<file path="src/rtl/spline_interp_eval.sv">
// Spline evaluator: y = sat(round(sum_k u[k]*q[j+k]) >> QP) over a
// clamped span j, with a writable bank of Q control points.
//
// Ports:
//   clk, reset (async, active-low)
//   in_valid/in_ready, u_vec_C_packed, span_ind : basis vector and span in
//   out_valid/out_ready, y_out, span_out, span_oob : result out
//   cp_we, cp_addr, cp_wdata : control-point write port
module spline_interp_eval #(
   parameter int WIDTH      = 16,
   parameter int Q_ORD      = 4,
   parameter int QP         = 12,
   parameter int Q          = 13,
   parameter int DelX_inv   = 2,
   parameter int SPAN_WIDTH = 5
) (
   input  logic                     clk,
   input  logic                     reset,
   input  logic                     in_valid,
   output logic                     in_ready,
   input  logic [Q_ORD*WIDTH-1:0]   u_vec_C_packed,
   input  logic [SPAN_WIDTH-1:0]    span_ind,
   output logic                     out_valid,
   input  logic                     out_ready,
   output logic [WIDTH-1:0]         y_out,
   output logic [SPAN_WIDTH-1:0]    span_out,
   output logic                     span_oob,
   input  logic                     cp_we,
   input  logic [SPAN_WIDTH-1:0]    cp_addr,
   input  logic [WIDTH-1:0]         cp_wdata
);

   localparam int KW   = (Q_ORD > 1) ? $clog2(Q_ORD) : 1;
   localparam int AW   = 2*WIDTH + 2;
   localparam int JMAX = Q - Q_ORD;

   localparam logic [1:0] IDLE = 2'd0;
   localparam logic [1:0] MAC  = 2'd1;
   localparam logic [1:0] OUT  = 2'd2;

   localparam logic signed [AW:0] RND_C = (AW+1)'(1 << (QP-1));
   localparam logic signed [AW:0] Y_MAX = (AW+1)'((1 << (WIDTH-1)) - 1);
   localparam logic signed [AW:0] Y_MIN = (AW+1)'(-(1 << (WIDTH-1)));

   logic [1:0]                state;
   logic [KW-1:0]             k;
   logic [Q_ORD*WIDTH-1:0]    u_reg;
   logic signed [AW-1:0]      acc;
   logic signed [WIDTH-1:0]   q [Q];

   logic                      oob_c;
   logic [SPAN_WIDTH-1:0]     j_c;
   logic [SPAN_WIDTH:0]       idx;
   logic signed [WIDTH-1:0]   cp_sel;
   logic signed [WIDTH-1:0]   u_sel;
   logic signed [2*WIDTH-1:0] prod;
   logic signed [AW-1:0]      acc_nxt;
   logic signed [AW:0]        rnd;
   logic signed [AW:0]        shf;
   logic [WIDTH-1:0]          y_sat;
   logic                      cp_wr_ok;

   assign in_ready  = (state == IDLE);
   assign out_valid = (state == OUT);

   assign oob_c = ({1'b0, span_ind} > (SPAN_WIDTH+1)'(JMAX));
   assign j_c   = oob_c ? SPAN_WIDTH'(JMAX) : span_ind;

   // span_out doubles as the registered base index j
   assign idx = {1'b0, span_out} + (SPAN_WIDTH+1)'(k);

   always_comb begin
      cp_sel = '0;
      for (int i = 0; i < Q; i++)
         if (idx == (SPAN_WIDTH+1)'(i))
            cp_sel = q[i];
   end

   always_comb begin
      u_sel = '0;
      for (int i = 0; i < Q_ORD; i++)
         if (k == KW'(i))
            u_sel = u_reg[WIDTH*i +: WIDTH];
   end

   assign prod    = u_sel * cp_sel;
   assign acc_nxt = acc + AW'(prod);

   // round half up, then arithmetic shift; one extra bit keeps the
   // rounding add from wrapping
   assign rnd = (AW+1)'(acc_nxt) + RND_C;
   assign shf = rnd >>> QP;

   always_comb begin
      y_sat = shf[WIDTH-1:0];
      if (shf > Y_MAX)
         y_sat = Y_MAX[WIDTH-1:0];
      else if (shf < Y_MIN)
         y_sat = Y_MIN[WIDTH-1:0];
   end

   assign cp_wr_ok = cp_we &&
      ({1'b0, cp_addr} < (SPAN_WIDTH+1)'(Q));

   // control points reset to an identity line centred on the middle index
   always_ff @(posedge clk or negedge reset) begin
      if (!reset) begin
         for (int i = 0; i < Q; i++)
            q[i] <= WIDTH'((i - (Q+1)/2) * (1 << (QP-DelX_inv)));
      end else begin
         for (int i = 0; i < Q; i++)
            if (cp_wr_ok && cp_addr == SPAN_WIDTH'(i))
               q[i] <= cp_wdata;
      end
   end

   always_ff @(posedge clk or negedge reset) begin
      if (!reset) begin
         state    <= IDLE;
         k        <= '0;
         u_reg    <= '0;
         acc      <= '0;
         y_out    <= '0;
         span_out <= '0;
         span_oob <= 1'b0;
      end else begin
         case (state)
            IDLE: begin
               if (in_valid) begin
                  u_reg    <= u_vec_C_packed;
                  span_out <= j_c;
                  span_oob <= oob_c;
                  acc      <= '0;
                  k        <= '0;
                  state    <= MAC;
               end
            end
            MAC: begin
               acc <= acc_nxt;
               if (k == KW'(Q_ORD-1)) begin
                  y_out <= y_sat;
                  state <= OUT;
               end else begin
                  k <= k + KW'(1);
               end
            end
            OUT: begin
               if (out_ready)
                  state <= IDLE;
            end
            default: state <= IDLE;
         endcase
      end
   end

endmodule

</file>
<file path="config.mk">
export PLATFORM = asap7
export DESIGN_NAME = spline_interp_eval
export DESIGN_NICKNAME = d
export VERILOG_FILES = /design/src/rtl/spline_interp_eval.sv
export SDC_FILE = /design/constraint.sdc
export NUM_CORES = 1
export LEC_CHECK = 0
export ABC_AREA = 0
export BUFFER_PORTS_ARGS = -buffer_cell BUFx2_ASAP7_75t_R
export CORE_MARGIN = 2
export CORE_UTILIZATION = 60
export CORNER = WC
export DETAILED_ROUTE_END_ITERATION = 7
export PLACE_DENSITY = 0.8
export SYNTH_ARGS = -nofsm -noshare
export SYNTH_HDL_FRONTEND = slang
export SYNTH_SLANG_ARGS = --single-unit
</file>
<file path="constraint.sdc">
# times in ps, capacitances in fF
create_clock -name clk -period 3160 [get_ports clk]
set_input_delay 158 -clock clk [delete_from_list [all_inputs] [get_ports clk]]
set_output_delay 158 -clock clk [all_outputs]
set_load 0.5 [all_outputs]
</file>
==> metrics.md, run 1 <==
| Metric | Value |
|---|---|
| Final Hold Vio Count | `0` |
| Hold Crit Class | `in -> async` |
| Worst setup margin | `613 ps` |
| Max reg flops | `roughly 210` |
| CTS tree | `built` |
| Main synth FF type | `DFFASRHQNx1` |
| Placed Area | `around 430 sq um` |
| Post-CTS setup buffers | `0` |
| Fin crit share | `between 80% and 90%` |
| Slew @ Worst Pin | `approximately 280 ps` |
| Post-CTS resize count | `0` |
| Ant. Diodes | `0` |
| R2r setup slk | `613 ps` |
| P&R area growth vs syn | `7.45%` |
| Global-route wire length before repair | `roughly 13,000 um` |
| M3 WL post-DR | `4300 um` |
| Grt total ovfl | `0` |
| Root buf cell | `BUFx8` |
| Post-Layout Cell Count | `about 3,700` |
| Max cap viols | `0` |
| Vias/cell | `7.45` |
| Synthesized area per cell | `0.130 sq um` |
| Asr flop ratio synth | `100%` |
| Chip Width | `about 30 um` |
| Setup Skew | `17.4 ps` |
| Critical path type | `reg -> reg` |
| Most common cell on crit path | `OA21x2` |
| Synthesis-stage register bit count | `about 330` |
| Initial drt markers | `approximately 840` |
| Clk Latency, worst-skew pair | `around 140 ps` |
| CP startpoint kind | `flop` |
| Clock transition at path regs | `~25 ps` |
| Post-Syn Area | `404 sq um` |
| Slowest CP cell | `FAx1` |
| Worst relative slew slack | `11.9%` |
| Final instance area | `~430 sq um` |
| Final wirelength | `roughly 8400 um` |
| Final ANT Viol Nets | `0` |
| Die area | `between 800 and 900 sq um` |
| Most frequent cells in the layout | `INVx1, NOR2x1, DFFASRHQNx1, TIEHIx1, FAx1` |
| Pin count of the biggest net entering global routing | `86` |
| Setup violators final | `0` |
| Post-Synthesis Cells | `3,101` |
| Max Buffers Root-to-Sink | `3` |
| Number of port buffers | `between 100 and 150` |
| Placer Congestion | `0.626` |
| CTS sink cnt | `approximately 330` |
| Min Tclk post-route | `between 2000 and 3000 ps` |
| CTS HTree Levels | `1` |
| Setup_tns | `0 ps` |
| Post-Place Setup Slack | `between 600 and 700 ps` |
| Commonest non-fill, non-tap cell in the layout | `INVx1` |
| DR WL/cell | `roughly 2.3 um` |
| Vias in the first global route | `about 26,000` |
| DRC Markers | `0` |
| Highest Clock Rate | `just under 400 MHz` |
| Die H | `between 20 and 30 um` |
| Status | `finished, final reports clean` |
| CP Max Fanout | `71` |
| CTS Buf Count | `21` |
| Routed wl M4 | `1140 um` |
| Unique masters post-synth | `54` |
| Worst Path Required | `between 3000 and 4000 ps` |
| Initial Util | `about 60%` |
| GR Util All Layers | `around 11%` |
| DP Cell Count | `3,659` |
| CP Capture Type | `flop` |
| Seq/Total Area, Yosys | `a little over 30%` |
| Total number of vias | `27,600` |
| R2r worst-path depth | `36` |
| Pre-Repair DR Iteration Count | `4` |
| Yosys warns | `1` |
| Count of final max-slew check failures | `0` |
| Placeable Area | `663 sq um` |
| I/O pins | `119` |
| Rows | `95` |
| Worst path max stage delay | `a little over 200 ps` |
| RSZ-0062 raised after global routing | `no` |
| Final nets | `3,824` |
| Worst Path Arrival | `between 2000 and 3000 ps` |
| Fraction of layout cells with a size suffix above 1 | `about a quarter` |
| Hpwl dp | `roughly 6600 um` |
| WL M2 | `~2700 um` |
| # hold bufs at CTS | `0` |
cell type report:
type / instances / area [sq um]
clock inverters: 13 / 2.17
multi-input cells: 2047 / 242
tie cells: 332 / 14.5
fillers: 3304 / 229
inverters: 549 / 24.0
repair buffers: 163 / 12.6
well taps: 238 / 6.94
flip-flops and latches: 331 / 125
clock buffers: 25 / 6.95
stage by stage:
step	util, %	hold WS, ps
4_1_cts	65.4	25.6
3_3_place_gp	64.1	89.7
5_1_grt	65.5	20.9
3_5_place_dp	64.1	88.0
6_report	65.5	26.6
2_1_floorplan	-	80.5
cell families (layout without fill, tap and decap cells):
logic type	Yosys count	count (layout)	synth area share, %
flops	331	331	31.0
buf+inv	721	750	9.15
fa+ha+maj	325	325	15.7
simple gates	904	904	20.0
xor+xnor	169	169	6.71
compound gates	649	649	17.4
other cells	2	332	0.0216
Yosys cell counts, types with 2 or more instances:
cell type	instances	area [sq um]
AO31x2	9	2.10
AND3x2	2	0.204
INVx2	2	0.117
FAx1	284	58.0
AND2x2	102	8.92
OAI21x1	16	1.87
AO221x1	11	1.60
OA21x2	163	16.6
AOI21x1	10	1.17
AND5x1	2	0.233
OA31x2	4	0.875
NOR2x1	375	32.8
BUFx3	5	0.437
NOR3x1	3	0.481
XOR2x2	82	13.2
AO21x2	2	0.204
AND4x1	9	0.919
AO21x1	280	24.5
INVx1	547	23.9
MAJx2	41	5.38
BUFx2	164	12.0
NAND3x1	6	0.962
OA222x2	30	5.25
AND3x1	55	4.81
OA22x2	8	1.17
AO211x2	5	1.17
OR3x1	50	4.37
OA211x2	79	9.21
BUFx6f	2	0.292
OR4x1	18	1.84
DFFASRHQNx1	331	125
OR5x1	6	0.700
XNOR2x2	84	13.5
AO32x1	2	0.233
OAI22x1	24	3.50
OR2x2	88	7.70
XNOR2x1	2	0.350
NAND2x1	182	15.9
worst max-delay path, delay by kind of cell (launching register included):
family | cells | cell delay [ps]
buffers and inverters | 7 | 383
AOI/OAI and AO/OA | 15 | 762
and+or+nand+nor | 7 | 506
adders and majority gates | 5 | 562
xor gates and xnor gates | 2 | 171
DFF | 1 | 82
routing by layer:
layer  GRT usage (%)  part of all wire [%]  up-vias
M1                 -                     -     9535
M2              26.6                    32    15600
M3              23.5                    51     2256
M4              2.49                    14      212
M5              2.18                   3.4        2
M6                 0                     0        0
M7                 0                     0        -
final timing paths:
kind / start / to
worst max register to register: k[0] / y_out[11]
worst max-delay path: k[0] / y_out[11]
worst min register to register: acc[15] / acc[15]
max in group asynchronous: reset / q[170]
min in group clk: u_vec_C_packed[47] / u_reg[47]
worst min-delay path: reset / acc[33]
Power of run 1 is left out: the tool's default activity adds up to more than one toggle a clock period on the data nets, which glitch-free logic cannot reach.
==> inputs of run 2 (changes only) <==
Settings changed: CORE_UTILIZATION 60 to 57, PLACE_DENSITY 0.8 to 0.79.
Clock period 3160 ps to 2090 ps, I/O delays scaled along.
==> run 2 against run 1 <==
  * The flow now finishes with violations (slew limit)
  * Global-route usage about the same
  * Critical path type unchanged
  * Non-clock buffer count up 187
  * Fmax up 22%
  * First-iteration DRC count up 5.8%
  * Largest cell class unchanged
  * Worst hold slack worse by 16 ps
  * Core utilization down 1.4 points
==> metrics.md, run 2 (synthesized netlist as in run 1, its figures left out) <==
| Metric | Value |
|---|---|
| Clock transition at path regs | `~25 ps` |
| CTS Buf Count | `20` |
| Critical path type | `reg -> reg` |
| Status | `finished, violations left` |
| CP startpoint kind | `flop` |
| DRC Markers | `0` |
| Worst Path Arrival | `around 2200 ps` |
| R2r worst-path depth | `39` |
| Fin crit share | `approximately 100%` |
| Max Buffers Root-to-Sink | `3` |
| Highest Clock Rate | `480 MHz` |
| RSZ-0062 raised after global routing | `yes` |
| Fraction of layout cells with a size suffix above 1 | `between 30% and 40%` |
| Commonest non-fill, non-tap cell in the layout | `INVx1` |
| CTS tree | `built` |
| Worst Path Required | `roughly 2200 ps` |
| Initial drt markers | `890` |
| P&R area growth vs syn | `11.4%` |
| Final Core Density | `approximately 64%` |
| Root buf cell | `BUFx8` |
| CP Capture Point | `y_out[5]` |
| Routed wl M4 | `about 990 um` |
| GR Util All Layers | `between 10% and 20%` |
| Worst path max stage delay | `~100 ps` |
| Hold Crit Class | `in -> reg` |
| Vias in the first global route | `approximately 26,000` |
| CTS sink cnt | `331` |
| Chip Width | `30.6 um` |
| Worst relative slew slack | `-4.78%` |
| Most frequent cells in the layout | `INVx1, NOR2x1, DFFASRHQNx1, TIEHIx1, BUFx2` |
| Placeable Area | `~700 sq um` |
| Min Tclk post-route | `between 2000 and 2500 ps` |
| Number of port buffers | `between 100 and 150` |
| Max cap viols | `0` |
| Total number of vias | `~29,000` |
| Initial Util | `a little under three fifths` |
| DR WL/cell | `approximately 2.3 um` |
| Placer Congestion | `0.614` |
| Die area | `approximately 940 sq um` |
| Pre-Repair DR Iteration Count | `7` |
| CP Capture Type | `flop` |
| Ant. Diodes | `0` |
| Final Hold Vio Count | `0` |
| Rows | `98` |
| Count of final max-slew check failures | `36` |
| Violated checks | `slew limit` |
| Most common cell on crit path | `FAx1` |
| Post-Layout Cell Count | `approximately 3,900` |
| Final ANT Viol Nets | `0` |
| Clk Latency, worst-skew pair | `roughly 140 ps` |
| Max reg flops | `around 210` |
| R2r setup slk | `between 8 and 9 ps` |
| M3 WL post-DR | `4950 um` |
| Vias/cell | `7.32` |
| Hpwl dp | `~6800 um` |
| CP Max Fanout | `8` |
| Pin count of the biggest net entering global routing | `97` |
| Global-route wire length before repair | `~14,000 um` |
| Final wirelength | `between 8000 and 9000 um` |
| CTS HTree Levels | `1` |
| Setup violators final | `0` |
| Grt total ovfl | `0` |
| Worst flop-to-flop path startpoint | `span_out[0]` |
| Final nets | `~4,000` |
| Slew @ Worst Pin | `between 300 and 400 ps` |
| Setup Skew | `between 15 and 20 ps` |
| Slowest CP cell | `FAx1` |
| DP Cell Count | `around 3,700` |
| Die H | `between 30 and 40 um` |
| RR Endpoint | `y_out[5]` |
| WL M2 | `~2700 um` |
| CP startpoint | `span_out[0]` |
| I/O pins | `approximately 120` |
==> run 2: routing by layer <==
| layer | global-route usage [%] | up-vias | part of all wire, % |
|---|---|---|---|
| M1 | - | 9937 | - |
| M2 | 24.8 | 16300 | 30 |
| M3 | 25.9 | 2100 | 56 |
| M4 | 1.55 | 210 | 11 |
| M5 | 2.02 | 6 | 3.3 |
| M6 | 0 | 2 | 0.011 |
| M7 | 0 | - | 0 |
==> run 2: timing repair <==
| item | CTS | global route |
|---|---|---|
| hold buffers | 35 | 1 |
| setup buffers | 21 | 66 |
| gates resized for setup | 6 | 26 |
| endpoints found under the hold margin | 91 | 1 |
| setup endpoints to repair | 15 | 15 |
| pin swaps | 26 | 97 |
| cloned | 6 | 2 |
==> run 2: critical path, delay by kind of cell, from the launching register on <==
family          cells  cell delay [ps]
compound gates     14              626
fa+ha+maj           8              594
simple gates        7              405
buf+inv            10              336
flops               1               95
==> run 2: layout make-up <==
class	instances	area [sq um]
Tie cell	332	14.5
Inverter	549	24.1
Tap cell	246	7.17
Multi-Input combinational cell	2054	243
Timing Repair Buffer	350	27.4
Clock inverter	10	1.75
Clock buffer	26	6.88
Fill cell	3552	252
Sequential cell	331	125
==> run 2: worst min-delay path by stage <==
stage                  startpoint     endpoint  slack (ps)  depth (start not counted)
3_3_place_gp               acc[3]       acc[3]          89                          1
4_1_cts        u_vec_C_packed[46]    u_reg[46]         0.9                          2
6_report              span_ind[3]  span_out[1]          11                          3
2_1_floorplan               reset       q[106]          62                          0
3_5_place_dp              acc[15]      acc[15]          87                          1
5_1_grt               span_ind[3]  span_out[1]           7                          3
==> run 2: metrics by stage <==
stage               worst slack (ps)  TNS [ps]  cell area [sq um]  hold WS, ps
finish                          8.73         0                451         10.5
global route                   -45.5      -631                451         6.56
CTS                             1.15         0                444        0.862
detailed placement             -91.4     -1298                431         87.3
global placement               -64.0      -897                431         88.7
floorplan                       -218     -3351                422         61.7
Power of run 2 is left out for the same reason.
==> inputs of run 3 (changes only) <==
Settings changed: ABC_AREA 0 to 1, SKIP_LAST_GASP set to 1.
==> run 3 against run 2 <==
  * The run now ends clean
  * Via count up 2.9%
  * Worst hold slack lost 8.7 ps
  * Sequential cell count did not move
  * Setup slack improved by 39 ps
  * Non-clock buffer count increased by 9
  * Largest cell class unchanged
==> metrics.md, run 3 <==
| Metric | Value |
|---|---|
| R2r worst-path depth | `between 40 and 50` |
| Fin crit share | `a little over nine tenths` |
| Worst Path Required | `~2200 ps` |
| CTS Buf Count | `21` |
| Pin count of the biggest net entering global routing | `90` |
| Top cells by count, synth | `INVx1, NOR2x1, AO21x1, DFFASRHQNx1, FAx1` |
| Post-Syn Area | `between 400 and 500 sq um` |
| Placeable Area | `between 700 and 800 sq um` |
| DR WL/cell | `about 2.1 um` |
| Synthesis-stage register bit count | `331` |
| Max cap viols | `0` |
| Yosys warns | `1` |
| Worst Path Arrival | `2135 ps` |
| Seq/Total Area, Yosys | `~29%` |
| Rows | `100` |
| Clock transition at path regs | `24 ps` |
| Min Tclk post-route | `about 2000 ps` |
| P&R area growth vs syn | `10.7%` |
| Status | `finished, final reports clean` |
| Critical path type | `reg -> reg` |
| Die H | `31.3 um` |
| Placer Congestion | `a little over 0.6` |
| Placed Area | `450 sq um` |
| Most frequent cell after synthesis | `INVx1` |
| CP startpoint kind | `flop` |
| Final nets | `4,364` |
| Worst relative slew slack | `approximately 15%` |
| Number of port buffers | `between 100 and 150` |
| Hold WS | `~1.8 ps` |
| Top cell type's share of synthesized area | `between 20 and 30%` |
| Final wirelength | `slightly below 9000 um` |
| Global-route wire length before repair | `roughly 14,000 um` |
| Setup_tns | `0 ps` |
| Setup violators final | `0` |
| Clk Latency, worst-skew pair | `between 100 and 150 ps` |
| Synth top area cells | `DFFASRHQNx1, FAx1, NOR2x1` |
| Vias/cell | `between 6 and 7` |
| CP Max Fanout | `8` |
| Synthesized area per cell | `0.123 sq um` |
| Register Area | `between 100 and 150 sq um` |
| GR Util All Layers | `10.7%` |
| Most frequent cells in the layout | `INVx1, NOR2x1, AO21x1` |
| DRC Markers | `0` |
| Post-Place Setup Slack | `-99.0 ps` |
| Vias in the first global route | `between 20,000 and 30,000` |
| CTS HTree Levels | `1` |
| Fillers | `around 3,700` |
| Count of final max-slew check failures | `0` |
| Initial drt markers | `770` |
| Setup Skew | `between 15 and 20 ps` |
| Asr flop ratio synth | `100%` |
| Final ANT Viol Nets | `0` |
| Fraction of layout cells with a size suffix above 1 | `a little over a fifth` |
| Most common cell on crit path | `FAx1` |
| Main synth FF type | `DFFASRHQNx1` |
| Final instance area | `472 sq um` |
| CTS tree | `built` |
| CTS sink cnt | `331` |
| Die area | `983 sq um` |
| I/O pins | `between 100 and 150` |
| Initial Util | `~58%` |
| RSZ-0062 raised after global routing | `yes` |
| Post-Synthesis Cells | `between 3,000 and 4,000` |
| Worst path max stage delay | `~110 ps` |
| Hpwl dp | `7010 um` |
| Highest Clock Rate | `~490 MHz` |
| Hold Crit Class | `in -> async` |
| Total number of vias | `a little under 30,000` |
| Chip Width | `about 31 um` |
| Pre-Repair DR Iteration Count | `4` |
| Root buf cell | `BUFx8` |
| Worst setup margin | `47.9 ps` |
| Commonest non-fill, non-tap cell in the layout | `INVx1` |
| Area leader, netlist | `DFFASRHQNx1` |
| Ant. Diodes | `0` |
| CP Capture Type | `flop` |
| Slowest CP cell | `DFFASRHQNx1` |
| Max reg flops | `~210` |
| Slew @ Worst Pin | `271 ps` |
| Unique masters post-synth | `46` |
| Grt total ovfl | `0` |
| Final Hold Vio Count | `0` |
| Max Buffers Root-to-Sink | `3` |
| Area occupied by multi-input gates | `254 sq um` |
==> run 3: changes by cell type in the layout (fill, tap and decap cells not counted), sizes merged, moves of 75 or more <==
cell	delta
NOR2	+260
OA21	-118
INV	+202
OR2	-87
AOI21	+75
AO21	+110
==> run 3: worst max-delay path: cells and delay by family (launching register included) <==
kind                       cells  cell delay [ps]
and+or+nand+nor               14              527
AOI/OAI and AO/OA             12              379
adders and majority gates      7              509
DFF                            1              107
buffers and inverters         11              349
xor gates and xnor gates       2              115
==> run 3: logic make-up after synthesis <==
kind of cell,share of synthesized area (%)
adders and majority gates,13.8
xor gates and xnor gates,6.14
and+or+nand+nor,22.0
buffers and inverters,11.3
AOI/OAI and AO/OA,17.3
DFF,29.4
other,0.0205
==> run 3: layout make-up <==
class,count,share of cell area [%]
multi-input combinational,2189,53.8
sequential,331,26.6
inverter,750,7.06
timing repair buffer,359,5.98
tie,332,3.08
clock buffer,28,1.61
tap,251,1.55
clock inverter,9,0.269
timing repair inverter,1,0.0155
==> run 3: worst paths after layout <==
kind / from / endpoint / slack (ps)
worst min-delay path: reset / q[176] / 2
max in group asynchronous: reset / state[0] / 1698
worst max-delay path: k[0] / y_out[11] / 48
min in group clk: span_ind[1] / span_out[1] / 16
worst max register to register: k[0] / y_out[11] / 48
worst min register to register: y_out[2] / y_out[2] / 102
==> run 3: layer usage <==
metal	wire (um)	global-route usage (%)	vias up
M1	-	-	10700
M2	2860	25.4	16400
M3	4570	22.8	2083
M4	1180	2.48	159
M5	216	1.56	4
M6	1	0	0
M7	0	0	-
==> run 3: through the flow <==
stage                     std cells  utilization [%]
final                          4250             64.1
after global routing           4250             64.1
after CTS                      4184             63.1
after detailed placement       4071             61.1
after global placement         4071             61.1
after floorplan                3801                -
==> run 3: timing repair <==
item	in CTS	in global routing
endpoints found under the hold margin	97	0
setup buffers	10	62
cloned	0	4
setup endpoints to repair	15	16
gates resized for setup	4	53
pin swaps	11	96
hold buffers	66	0
Power of run 3 is left out for the same reason.
